[config.mk]
export PLATFORM = ihp-sg13g2
export DESIGN_NAME = spmv_sram_arbiter
export DESIGN_NICKNAME = d
export VERILOG_FILES = /design/src/rtl/spmv_sram_arbiter.sv
export SDC_FILE = /design/constraint.sdc
export NUM_CORES = 1
export LEC_CHECK = 0
export BUFFER_PORTS_ARGS = -buffer_cell sg13g2_buf_2
export CORE_AREA = 18 18 516 519
export CTS_CLUSTER_SIZE = 6
export DETAILED_ROUTE_END_ITERATION = 10
export DIE_AREA = 0 0 534 537
export HOLD_SLACK_MARGIN = 0.1
export PLACE_DENSITY = 0.32
export SETUP_SLACK_MARGIN = 0.02
export SLEW_MARGIN = 10
export SYNTH_ARGS = -nofsm -noshare
export SYNTH_HDL_FRONTEND = slang
export SYNTH_SLANG_ARGS = --single-unit
export TNS_END_PERCENT = 30
[constraint.sdc]
create_clock -name i_clk -period 1.4 [get_ports i_clk]
set_input_delay 0.21 -clock i_clk [delete_from_list [all_inputs] [get_ports i_clk]]
set_output_delay 0.21 -clock i_clk [all_outputs]
set_load 0.05 [all_outputs]
[src/rtl/spmv_sram_arbiter.sv]
// Round-robin arbiter for the shared single-port SpMV SRAM, with bounded locked bursts and tagged read return.
// Optional: define SPMV_ARB_WB_PRIO_EN to give the writeback port (requester 0) absolute priority in IDLE.
module spmv_sram_arbiter #(
    parameter int NUM_REQ  = 3,
    parameter int ADDR_W   = 5,
    parameter int DATA_W   = 256,
    parameter int READ_LAT = 1,
    parameter int MAX_LOCK = 16
) (
    input  logic                      i_clk,
    input  logic                      i_rst,
    input  logic [NUM_REQ-1:0]        i_req,
    input  logic [NUM_REQ-1:0]        i_lock,
    input  logic [NUM_REQ-1:0]        i_we,
    input  logic [NUM_REQ*ADDR_W-1:0] i_addr,
    input  logic [NUM_REQ*DATA_W-1:0] i_wdata,
    output logic [NUM_REQ-1:0]        o_gnt,
    output logic [NUM_REQ-1:0]        o_rvalid,
    output logic [DATA_W-1:0]         o_rdata,
    output logic [ADDR_W-1:0]         o_mem_addr,
    output logic                      o_mem_wr_en,
    output logic [DATA_W-1:0]         o_mem_wdata,
    input  logic [DATA_W-1:0]         i_mem_rdata,
    output logic                      o_busy
);
    localparam int PW = (NUM_REQ > 1) ? $clog2(NUM_REQ) : 1;
    localparam int CW = $clog2(MAX_LOCK + 1);

    typedef enum logic {IDLE, GRANT} state_t;

    state_t                          state, state_d;
    logic [PW-1:0]                   owner, owner_d, rr_ptr, rr_ptr_d, win, win_nxt;
    logic [CW-1:0]                   lock_cnt, lock_cnt_d;
    logic [NUM_REQ-1:0]              gnt_d, tag;
    logic [NUM_REQ-1:0][ADDR_W-1:0]  addr_v;
    logic [NUM_REQ-1:0][DATA_W-1:0]  wdata_v;
    logic [ADDR_W-1:0]               addr_q;
    logic [DATA_W-1:0]               wdata_q;
    logic [READ_LAT-1:0][NUM_REQ-1:0] vld_pipe;
    logic                            access, found;
    int                              idx;

    assign addr_v  = i_addr;
    assign wdata_v = i_wdata;
    assign access  = (state == GRANT) && i_req[owner] && !i_rst;
    assign win_nxt = (int'(win) == NUM_REQ - 1) ? '0 : win + PW'(1);

    // First requester at or above rr_ptr, wrapping.
    always_comb begin
        win   = '0;
        found = 1'b0;
        idx   = 0;
`ifdef SPMV_ARB_WB_PRIO_EN
        if (i_req[0]) found = 1'b1;
`endif
        for (int i = 0; i < NUM_REQ; i++) begin
            idx = int'(rr_ptr) + i;
            if (idx >= NUM_REQ) idx = idx - NUM_REQ;
            if (!found && i_req[idx]) begin
                found = 1'b1;
                win   = PW'(idx);
            end
        end
    end

    always_comb begin
        state_d    = state;
        gnt_d      = o_gnt;
        owner_d    = owner;
        rr_ptr_d   = rr_ptr;
        lock_cnt_d = lock_cnt;
        case (state)
            IDLE: begin
                if (|i_req) begin
                    state_d    = GRANT;
                    gnt_d      = '0;
                    gnt_d[win] = 1'b1;
                    owner_d    = win;
                    lock_cnt_d = '0;
`ifdef SPMV_ARB_WB_PRIO_EN
                    if (win != '0) rr_ptr_d = win_nxt;
`else
                    rr_ptr_d = win_nxt;
`endif
                end
            end
            GRANT: begin
                if (!i_req[owner]) begin
                    state_d = IDLE;
                    gnt_d   = '0;
                end else begin
                    lock_cnt_d = lock_cnt + CW'(1);
                    if (!(i_lock[owner] && (int'(lock_cnt) + 1 < MAX_LOCK))) begin
                        state_d = IDLE;
                        gnt_d   = '0;
                    end
                end
            end
            default: begin
                state_d = IDLE;
                gnt_d   = '0;
            end
        endcase
    end

    always_comb begin
        tag = '0;
        if (access && !i_we[owner]) tag[owner] = 1'b1;
    end

    always_ff @(posedge i_clk) begin
        if (i_rst) begin
            state    <= IDLE;
            o_gnt    <= '0;
            owner    <= '0;
            rr_ptr   <= '0;
            lock_cnt <= '0;
            addr_q   <= '0;
            wdata_q  <= '0;
            vld_pipe <= '0;
        end else begin
            state       <= state_d;
            o_gnt       <= gnt_d;
            owner       <= owner_d;
            rr_ptr      <= rr_ptr_d;
            lock_cnt    <= lock_cnt_d;
            addr_q      <= o_mem_addr;
            wdata_q     <= o_mem_wdata;
            vld_pipe[0] <= tag;
            for (int i = 1; i < READ_LAT; i++) vld_pipe[i] <= vld_pipe[i-1];
        end
    end

    // SRAM pins hold their last value between accesses so the macro sees no spurious toggles.
    assign o_mem_wr_en = access && i_we[owner];
    assign o_mem_addr  = access ? addr_v[owner]  : addr_q;
    assign o_mem_wdata = access ? wdata_v[owner] : wdata_q;
    assign o_rvalid    = i_rst ? '0 : vld_pipe[READ_LAT-1];
    assign o_rdata     = i_mem_rdata;
    assign o_busy      = (state == GRANT) || (|vld_pipe);
endmodule
==> impl_metrics.tcl, run 1 <==
set metrics [dict create \
    syn-mean-instance-area_um2 15.98 \
    row_count 132 \
    irDropWorstVdd_v 0.01340 \
    slew_headroom_pct 85.60 \
    cts_tree "built" \
    required_ns 1.58 \
    grt_max_degree 9 \
    cts.path.max_buffers 3 \
    dp_hpwl_um 141200 \
    port_buffers 1062 \
    finalHoldViolations 0 \
    num_antenna_cells 0 \
    finalPower_uw 28020 \
    period_share_pct 136.0 \
    synthCells 2451 \
    drt-metal2-wl_um 80360 \
    yosys_warnings 1 \
    reg2reg_depth 20 \
    cp_max_fo 8 \
    antenna_found_initial 0 \
    clock-sinks 276 \
    grtUsageTotal_pct 7.145 \
    violations "negative setup slack" \
    fin_crit_ns 1.903 \
    leakage_uw 11.95 \
    firstDrtPassIters 5 \
    critical_path_class "reg -> reg" \
    nWellTaps 0 \
    clkTransAtPathRegs_ns 0.03 \
    h-tree-depth 3 \
    via_per_inst 5.287 \
    setup_viol 359 \
    start_util_pct 15.77 \
    fin_area_um2 66220 \
    layout_commonest_cell "buf_2" \
    wl_per_cell_um 36.49 \
    hp-class "in -> reg" \
    synth_area_um2 39160 \
    whs_ns 0.2456 \
    critPathCaptureType "flip-flop" \
    die_area_um2 286800 \
    rsz0062_at_grt "yes" \
    place_area_um2 55270 \
    cts_buffers 55 \
    worst_slack_ns -0.5033 \
    drtIter0Drc 869 \
    clock_skew_ns 0.01244 \
    wl_metal3_um 79690 \
    arrival_ns 2.09 \
    pin_count 1575 \
    yosysSeqAreaShare_pct 34.54 \
    antenna_left 0 \
    fp.dieH_um 537 \
    drv_cap 0 \
    hold_path_depth 4 \
    max_freq_ghz 0.5254 \
    multiInputGateArea_um2 20290 \
    fill_cells 17300 \
    crit_path_start_kind "flip-flop" \
    place_congestion 0.6310 \
    routed_wl_um 165700 \
    ys_ff_latch 276 \
    die_width_um 534 \
    worst_pin_slew_ns 0.3610 \
    drc 0 \
    dp.cells 4263 \
    slew_violations 0 \
    utilization_pct 26.66 \
    overflow 0 \
    first_global_vias 26560 \
    stdcell_count 4541 \
    core_area_um2 248400 \
    dr_wl_metal4_um 5629 \
    grt_pass1_wl_um 225700 \
    power_density_nw_per_um2 423.1 \
    drv_fanout 0 \
    finalNetCount 5591 \
    syn2layout_area_growth_pct 69.10 \
    status "finished, violations left" \
    cts_root_buffer "buf_16" \
    final_cell_mix "buf_2, buf_1, buf_8" \
    layout-drive-gt1-share_pct 41.93 \
    route.vias.total 24010 \
    ys.flop_type "dfrbpq_1" \
    clock_latency_ns 0.31 \
    netlist-cell-type-count 31 \
    regArea_um2 13520 \
]
## flip-flops by register name, summed over array words and instances, names as in the netlist
register and count:
vld_pipe 3, rr_ptr 1, wdata_q 256, o_gnt 3
owner 2, state 1, lock_cnt 5, addr_q 5
## where the power goes
part | internal [µW] | switching (µW) | total [µW]
Sequential | 11100 | 58.8 | 11200
Clock | 5910 | 3020 | 8940
Combinational | 4150 | 3750 | 7900
## per-stage QoR
| stage | TNS (ns) | setup slack, ns |
|---|---|---|
| 2_1_floorplan | 0 | 0.02275 |
| 3_3_place_gp | -79.24 | -0.3552 |
| 3_5_place_dp | -92.62 | -0.4037 |
| 4_1_cts | -157.86 | -0.6328 |
| 5_1_grt | -196.46 | -0.7040 |
| 6_report | -108.05 | -0.5033 |
## worst max-delay path, cell delays in order, from the launching register on
cell and delay (ns):
dfrbpq_2 0.19, buf_8 0.08, buf_16 0.07, nor2b_2 0.06
a22oi_1 0.10, buf_2 0.12, buf_16 0.09, buf_16 0.09
buf_16 0.08, buf_16 0.07, o21ai_1 0.14, buf_1 0.11
buf_1 0.07, buf_1 0.06, buf_1 0.06, buf_1 0.06
buf_1 0.07, buf_1 0.07, buf_1 0.07, buf_1 0.07
a21oi_2 0.05
## cell families (layout without fill, tap and decap cells)
family,Yosys count,count (layout),share of synthesized area [%]
DFF,276,276,34.54
AOI/OAI and AO/OA,804,804,23.12
other,1,276,0.01854
muxes,266,266,12.33
and+or+nand+nor,588,588,14.91
buffers and inverters,516,2331,15.08
## cell type report
type,instances,share of cell area [%]
multi-input combinational,1658,30.64
tie,276,3.025
clock buffer,57,3.905
sequential,276,20.42
timing repair buffer,2267,41.93
inverter,7,0.07672
## layer usage
layer	global-route usage [%]	vias to the layer above	part of all wire [%]
Metal1	-	12770	-
Metal2	15.36	10930	49
Metal3	12.57	308	48
Metal4	0.9632	4	3.4
Metal5	0.001167	-	0.0012
## synth_stat cells (2+ instances only)
cell type / count / share of area (%)
o21ai_1: 267 / 6.2
and2_1: 2 / 0.046
nand3_1: 12 / 0.28
nand3b_1: 3 / 0.097
a221oi_1: 2 / 0.074
nand4_1: 3 / 0.083
and3_1: 3 / 0.097
inv_1: 6 / 0.083
or4_1: 3 / 0.11
a21o_1: 6 / 0.19
buf_8: 42 / 2.5
nand2b_1: 4 / 0.093
nor2_1: 7 / 0.13
buf_2: 57 / 1.3
buf_1: 369 / 6.8
nor3_1: 2 / 0.046
nand2_1: 271 / 5.0
buf_16: 35 / 4.1
nor2b_2: 2 / 0.065
or3_1: 262 / 8.5
a21oi_2: 230 / 8.5
nor4_1: 4 / 0.11
dfrbpq_1: 276 / 35
buf_4: 6 / 0.22
a22oi_1: 266 / 7.4
mux2_1: 266 / 12
nor2b_1: 9 / 0.21
a21oi_1: 33 / 0.76
## what timing repair did
item                                    4_1_cts  5_1_grt
hold endpoints to repair                      3        0
hold buffers                                  3        0
endpoints found under the setup margin      520      535
setup buffers                               134      139
gates resized for setup                     516      360
pin swaps                                   144      240
## final timing paths
path / endpoint / slack, ns / from
worst max register to register: wdata_q[65]$_SDFF_PP0_ / -0.50 / owner[0]$_SDFFE_PP0P_
worst min register to register: wdata_q[151]$_SDFF_PP0_ / 0.31 / wdata_q[151]$_SDFF_PP0_
worst max-delay path: wdata_q[65]$_SDFF_PP0_ / -0.50 / owner[0]$_SDFFE_PP0P_
worst min-delay path: wdata_q[77]$_SDFF_PP0_ / 0.25 / i_rst
Note: power is estimated with default switching activity, not from simulation.
==> run 2, diff against run 1 <==
--- a/config.mk
+++ b/config.mk
@@ -5,7 +5,7 @@
 export SDC_FILE = /design/constraint.sdc
 export NUM_CORES = 1
 export LEC_CHECK = 0
-export BUFFER_PORTS_ARGS = -buffer_cell sg13g2_buf_2
+export BUFFER_PORTS_ARGS = -buffer_cell sg13g2_buf_1
 export CORE_AREA = 18 18 516 519
 export CTS_CLUSTER_SIZE = 6
 export DETAILED_ROUTE_END_ITERATION = 10
==> constraint.sdc (replaced) <==
create_clock -name i_clk -period 1.8 [get_ports i_clk]
set_input_delay 0.27 -clock i_clk [delete_from_list [all_inputs] [get_ports i_clk]]
set_output_delay 0.27 -clock i_clk [all_outputs]
set_load 0.05 [all_outputs]
==> run 2 against run 1 <==
The flow still finishes with violations (negative setup slack). Non-clock buffer count shrank 87. Worst setup slack gained 0.26 ns. Flip-flop and latch count is the same. Sequential share of layout area grew 0.51 points.
==> impl_metrics.tcl, run 2 (same netlist as run 1, synthesis figures left out) <==
set metrics [dict create \
    status "finished, violations left" \
    violations "negative setup slack" \
    crit_path_start_kind "flip-flop" \
    layout_commonest_cell "buf_1" \
    rsz0062_at_grt "yes" \
    reg2reg_depth 21 \
    r2r_slack_ns -0.24 \
    rr_endpoint "wdata_q[12]$_SDFF_PP0_" \
    arrival_ns 2.22 \
    wl_metal3_um 76780 \
    hold_path_depth 2 \
    overflow 0 \
    layout-drive-gt1-share_pct 24.81 \
    period_share_pct 113.4 \
    leakage_uw 12.05 \
    drtIter0Drc 799 \
    routed_wl_um 160100 \
    dp_hpwl_um 136600 \
    tns_ns -19.31 \
    row_count 132 \
    finalNetCount 5504 \
    cts_tree "built" \
    clock_skew_ns 0.005374 \
    largest_register "wdata_q" \
    port_buffers 1062 \
    syn2layout_area_growth_pct 65.00 \
    fp.dieH_um 537 \
    h-tree-depth 3 \
    worst_slack_ns -0.2405 \
    pin_count 1575 \
    slew_violations 0 \
    stdcell_count 4454 \
    cts_buffers 55 \
    clock_latency_ns 0.30 \
    max_freq_ghz 0.4901 \
    antenna_found_initial 4 \
    slowest_delay_ns 0.18 \
    critPathCaptureType "flip-flop" \
    dp.cells 4242 \
    drt-metal2-wl_um 77280 \
    start_util_pct 15.77 \
    fin_crit_ns 2.040 \
    clkTransAtPathRegs_ns 0.03 \
    die_area_um2 286800 \
    drc 0 \
    dr_wl_metal4_um 5915 \
    r2r_start "owner[0]$_SDFFE_PP0P_" \
    crit_family "buffers and inverters" \
    final_cell_mix "buf_1, buf_8, tiehi" \
    setup_viol 259 \
    slew_headroom_pct 87.25 \
    die_width_um 534 \
    cp_max_fo 8 \
    grt_max_degree 9 \
    cts_root_buffer "buf_16" \
    cp_num_buf_inv 17 \
    critical_path_class "reg -> reg" \
    place_congestion 0.6303 \
    grtUsageTotal_pct 6.922 \
    largest_register_ff_count 256 \
    hold_end "wdata_q[219]$_SDFF_PP0_" \
    nWellTaps 0 \
    grt_pass1_wl_um 219000 \
    path_cells "buf_8 -> mux2_1 -> a22oi_1 -> buf_2 -> buf_8 -> buf_16 -> buf_16 -> buf_8 -> or3_1 -> buf_1 -> buf_1 -> buf_2 -> buf_2 -> buf_1 -> buf_1 -> buf_1 -> buf_1 -> buf_1 -> buf_1 -> buf_1 -> a21oi_2" \
    min-delay-start "wdata_q[219]$_SDFF_PP0_" \
    num_antenna_cells 0 \
    drv_fanout 0 \
    via_per_inst 5.284 \
    drv_cap 0 \
    route.vias.total 23530 \
    hp-class "reg -> reg" \
    cts.path.max_buffers 3 \
    worst_pin_slew_ns 0.3198 \
    finalHoldViolations 0 \
    clock-sinks 276 \
    wl_per_cell_um 35.94 \
    power_density_nw_per_um2 336.3 \
    required_ns 1.98 \
    cp_slowest_cell "dfrbpq_1" \
    cp_common_cell "buf_1" \
    irDropWorstVdd_v 0.01002 \
    antenna_left 0 \
    core_area_um2 248400 \
    firstDrtPassIters 6 \
    first_global_vias 26140 \
    reg_top3 "wdata_q x256, addr_q x5, lock_cnt x5" \
]
-- run 2: cell types whose count changed in the layout (fill, tap and decap cells not counted), sizes merged --
| cell | before | now |
|---|---|---|
| buf | 2321 | 2234 |
-- run 2: stage by stage --
stage | power (µW) | hold slack (ns) | setup WS, ns | instance area [µm²] | util [%]
floorplan | 12180 | 0.2862 | 0.3027 | 41150 | -
global placement | 14030 | 0.2979 | -0.1499 | 56200 | 22.63
detailed placement | 14020 | 0.3052 | -0.3119 | 56240 | 22.65
CTS | 21680 | 0.1844 | -0.3532 | 62330 | 25.10
global route | 22720 | 0.2196 | -0.4158 | 64610 | 26.01
finish | 21730 | 0.3090 | -0.2405 | 64610 | 26.01
-- run 2: layout make-up --
| cell class | instances | area [µm²] |
|---|---|---|
| Fill cell | 17240 | 183800 |
| Timing Repair Buffer | 2180 | 26010 |
| Tie cell | 276 | 2003 |
| Clock buffer | 57 | 2586 |
| Inverter | 7 | 50.80 |
| Sequential cell | 276 | 13520 |
| Multi-Input combinational cell | 1658 | 20440 |
-- run 2: power by group --
part / switching, µW / total (µW) / internal (µW)
Clock: 2360 / 6970 / 4600
Sequential: 45.1 / 8690 / 8650
Combinational: 2930 / 6070 / 3140
-- run 2: repair_timing --
action                                  4_1_cts  5_1_grt
gates cloned                                  0        0
gates resized for setup                     347      263
endpoints found under the hold margin         3        0
endpoints found under the setup margin      278      266
hold buffers                                  3        0
setup buffers                               105       68
pin swaps                                   109      161
-- run 2: routing by layer --
| layer | share of wire [%] | vias up | global-route usage, % |
|---|---|---|---|
| Metal5 | 0.047 | - | 0.001167 |
| Metal1 | - | 12570 | - |
| Metal2 | 48 | 10660 | 14.86 |
| Metal4 | 3.7 | 16 | 1.011 |
| Metal3 | 48 | 290 | 12.14 |
-- run 2: worst register-to-register path, stage delays in order (launching register included) --
cell	delay [ns]
dfrbpq_1	0.18
buf_8	0.09
mux2_1	0.17
a22oi_1	0.14
buf_2	0.12
buf_8	0.08
buf_16	0.09
buf_16	0.09
buf_8	0.07
or3_1	0.09
buf_1	0.08
buf_1	0.06
buf_2	0.07
buf_2	0.07
buf_1	0.06
buf_1	0.06
buf_1	0.07
buf_1	0.06
buf_1	0.07
buf_1	0.07
buf_1	0.07
a21oi_2	0.05
-- run 2: worst max-delay path by stage --
stage               slack (ns)                  start  cells past startpoint                endpoint
floorplan                 0.30               i_req[2]                      8        o_mem_wdata[108]
global placement         -0.15               i_req[1]                     11        o_mem_wdata[248]
detailed placement       -0.31                  i_rst                      9         o_mem_wdata[40]
CTS                      -0.35  owner[0]$_SDFFE_PP0P_                     11         o_mem_wdata[30]
global route             -0.42  owner[0]$_SDFFE_PP0P_                     12           o_mem_addr[0]
finish                   -0.24  owner[0]$_SDFFE_PP0P_                     21  wdata_q[12]$_SDFF_PP0_
==> run 3, diff against run 2 <==
--- a/config.mk
+++ b/config.mk
@@ -10,8 +10,8 @@
 export CTS_CLUSTER_SIZE = 6
 export DETAILED_ROUTE_END_ITERATION = 10
 export DIE_AREA = 0 0 534 537
+export GPL_TIMING_DRIVEN = 1
 export HOLD_SLACK_MARGIN = 0.1
-export PLACE_DENSITY = 0.32
 export SETUP_SLACK_MARGIN = 0.02
 export SLEW_MARGIN = 10
 export SYNTH_ARGS = -nofsm -noshare
==> run 3 against run 2 <==
The flow still finishes with violations (negative setup slack). Combinational power fell by 2%. Global-route usage rose by 0.97 points. Sequential share of layout area rose by 0.95 points. Cell area fell by 4.3%. Non-clock buffer count fell by 78. Clock power barely moved. Critical path type unchanged. Largest power group unchanged.
==> impl_metrics.tcl, run 3 (same netlist as run 1, synthesis figures left out) <==
set metrics [dict create \
    slew_headroom_pct 88.55 \
    tns_ns -35.44 \
    core_area_um2 248400 \
    grt_pass1_wl_um 241800 \
    layout-drive-gt1-share_pct 24.27 \
    first_global_vias 25290 \
    cp_max_fo 8 \
    dp_worst_setup_slack_ns -0.1497 \
    num_antenna_cells 0 \
    finalHoldViolations 0 \
    max_freq_ghz 0.4749 \
    crit_path_start_kind "flip-flop" \
    start_util_pct 15.77 \
    firstDrtPassIters 5 \
    drc 0 \
    port_buffers 1062 \
    status "finished, violations left" \
    critPathCaptureType "flip-flop" \
    r2r_start "owner[0]$_SDFFE_PP0P_" \
    nWellTaps 0 \
    die_width_um 534 \
    largest_register "wdata_q" \
    stdcell_count 4379 \
    rsz0062_at_grt "yes" \
    wl_per_cell_um 42.00 \
    cts.path.max_buffers 3 \
    crit_start "owner[0]$_SDFFE_PP0P_" \
    slew_violations 0 \
    finalPower_uw 21600 \
    critical_path_class "reg -> reg" \
    wl_metal3_um 85760 \
    layout_commonest_cell "buf_1" \
    finalNetCount 5427 \
    antenna_found_initial 13 \
    drv_cap 0 \
    drv_fanout 0 \
    h-tree-depth 3 \
    required_ns 1.99 \
    arrival_ns 2.29 \
    cts_tree "built" \
    overflow 0 \
    clock-sinks 276 \
    leakage_uw 12.22 \
    routed_wl_um 183900 \
    violations "negative setup slack" \
    grtUsageTotal_pct 7.893 \
    irDropWorstVdd_v 0.008027 \
    grt_max_degree 9 \
    worst_pin_slew_ns 0.2871 \
    cts_buffers 56 \
    die_area_um2 286800 \
    dr_wl_metal4_um 14070 \
    worst_slack_ns -0.3059 \
    syn2layout_area_growth_pct 57.84 \
    hp-class "in -> reg" \
    period_share_pct 117.0 \
    drtIter0Drc 1402 \
    fin_crit_ns 2.106 \
    antenna_left 0 \
    dp.cells 4218 \
    pin_count 1575 \
    drt-metal2-wl_um 83820 \
    route.vias.total 24920 \
    final_cell_mix "buf_1, buf_8, tiehi" \
    clock_latency_ns 0.31 \
    min-delay-start "i_wdata[712]" \
    power_density_nw_per_um2 349.4 \
    largest_register_ff_count 256 \
    via_per_inst 5.691 \
    clock_skew_ns 0.01119 \
    setup_viol 263 \
    row_count 132 \
    clkTransAtPathRegs_ns 0.02 \
    place_congestion 0.6553 \
    dp_hpwl_um 159500 \
    reg_top3 "wdata_q x256, addr_q x5, lock_cnt x5" \
    fp.dieH_um 537 \
    cts_root_buffer "buf_16" \
]
==> run 3: power by group <==
group	total (µW)	internal, µW	switching, µW
clock	6970	4600	2350
sequential	8700	8650	54.1
combinational	5930	2840	3090
==> run 3: through the flow <==
step	cell area (µm²)	hold WS [ns]	util, %
after floorplan	41150	0.2862	-
after global placement	56300	0.2936	22.67
after detailed placement	56320	0.3039	22.68
after CTS	60620	0.1577	24.41
after global routing	61810	0.1917	24.89
final	61810	0.2956	24.89
==> run 3: final cells by class <==
cell class	count	area, µm²
flip-flops and latches	276	13530
inverters	7	43.55
clock inverters	3	21.77
clock buffers	57	2586
fillers	16990	186600
multi-input cells	1658	20270
tie cells	276	2003
repair buffers	2102	23360
==> run 3: what timing repair did <==
item / in CTS / in global routing
setup endpoints to repair: 261 / 264
pin swaps: 86 / 102
setup buffers: 67 / 42
hold endpoints to repair: 3 / 0
gates resized for setup: 207 / 150
hold buffers: 3 / 0
==> run 3: critical path, cell delays in order, from the launching register on <==
cell      delay (ns)
dfrbpq_2        0.22
mux2_1          0.20
a22oi_1         0.14
buf_1           0.11
buf_2           0.08
buf_8           0.09
buf_2           0.11
buf_4           0.12
or3_1           0.11
buf_1           0.08
buf_1           0.07
buf_1           0.06
buf_1           0.06
buf_1           0.07
buf_1           0.07
buf_1           0.06
buf_1           0.07
buf_1           0.07
buf_1           0.06
buf_1           0.07
a21oi_2         0.05
==> run 3: per-layer routing <==
layer / up-vias / track usage (%) / share of wire [%]
Metal5: - / 0 / 0.13
Metal3: 873 / 13.30 / 47
Metal1: 12410 / - / -
Metal4: 36 / 2.055 / 7.7
Metal2: 11600 / 16.72 / 46
==> run 3: final timing paths <==
kind	endpoint	slack, ns	cells after the start
worst max-delay path	wdata_q[52]$_SDFF_PP0_	-0.31	20
worst min-delay path	wdata_q[200]$_SDFF_PP0_	0.30	4
worst max register to register	wdata_q[52]$_SDFF_PP0_	-0.31	20
worst min register to register	wdata_q[121]$_SDFF_PP0_	0.31	2
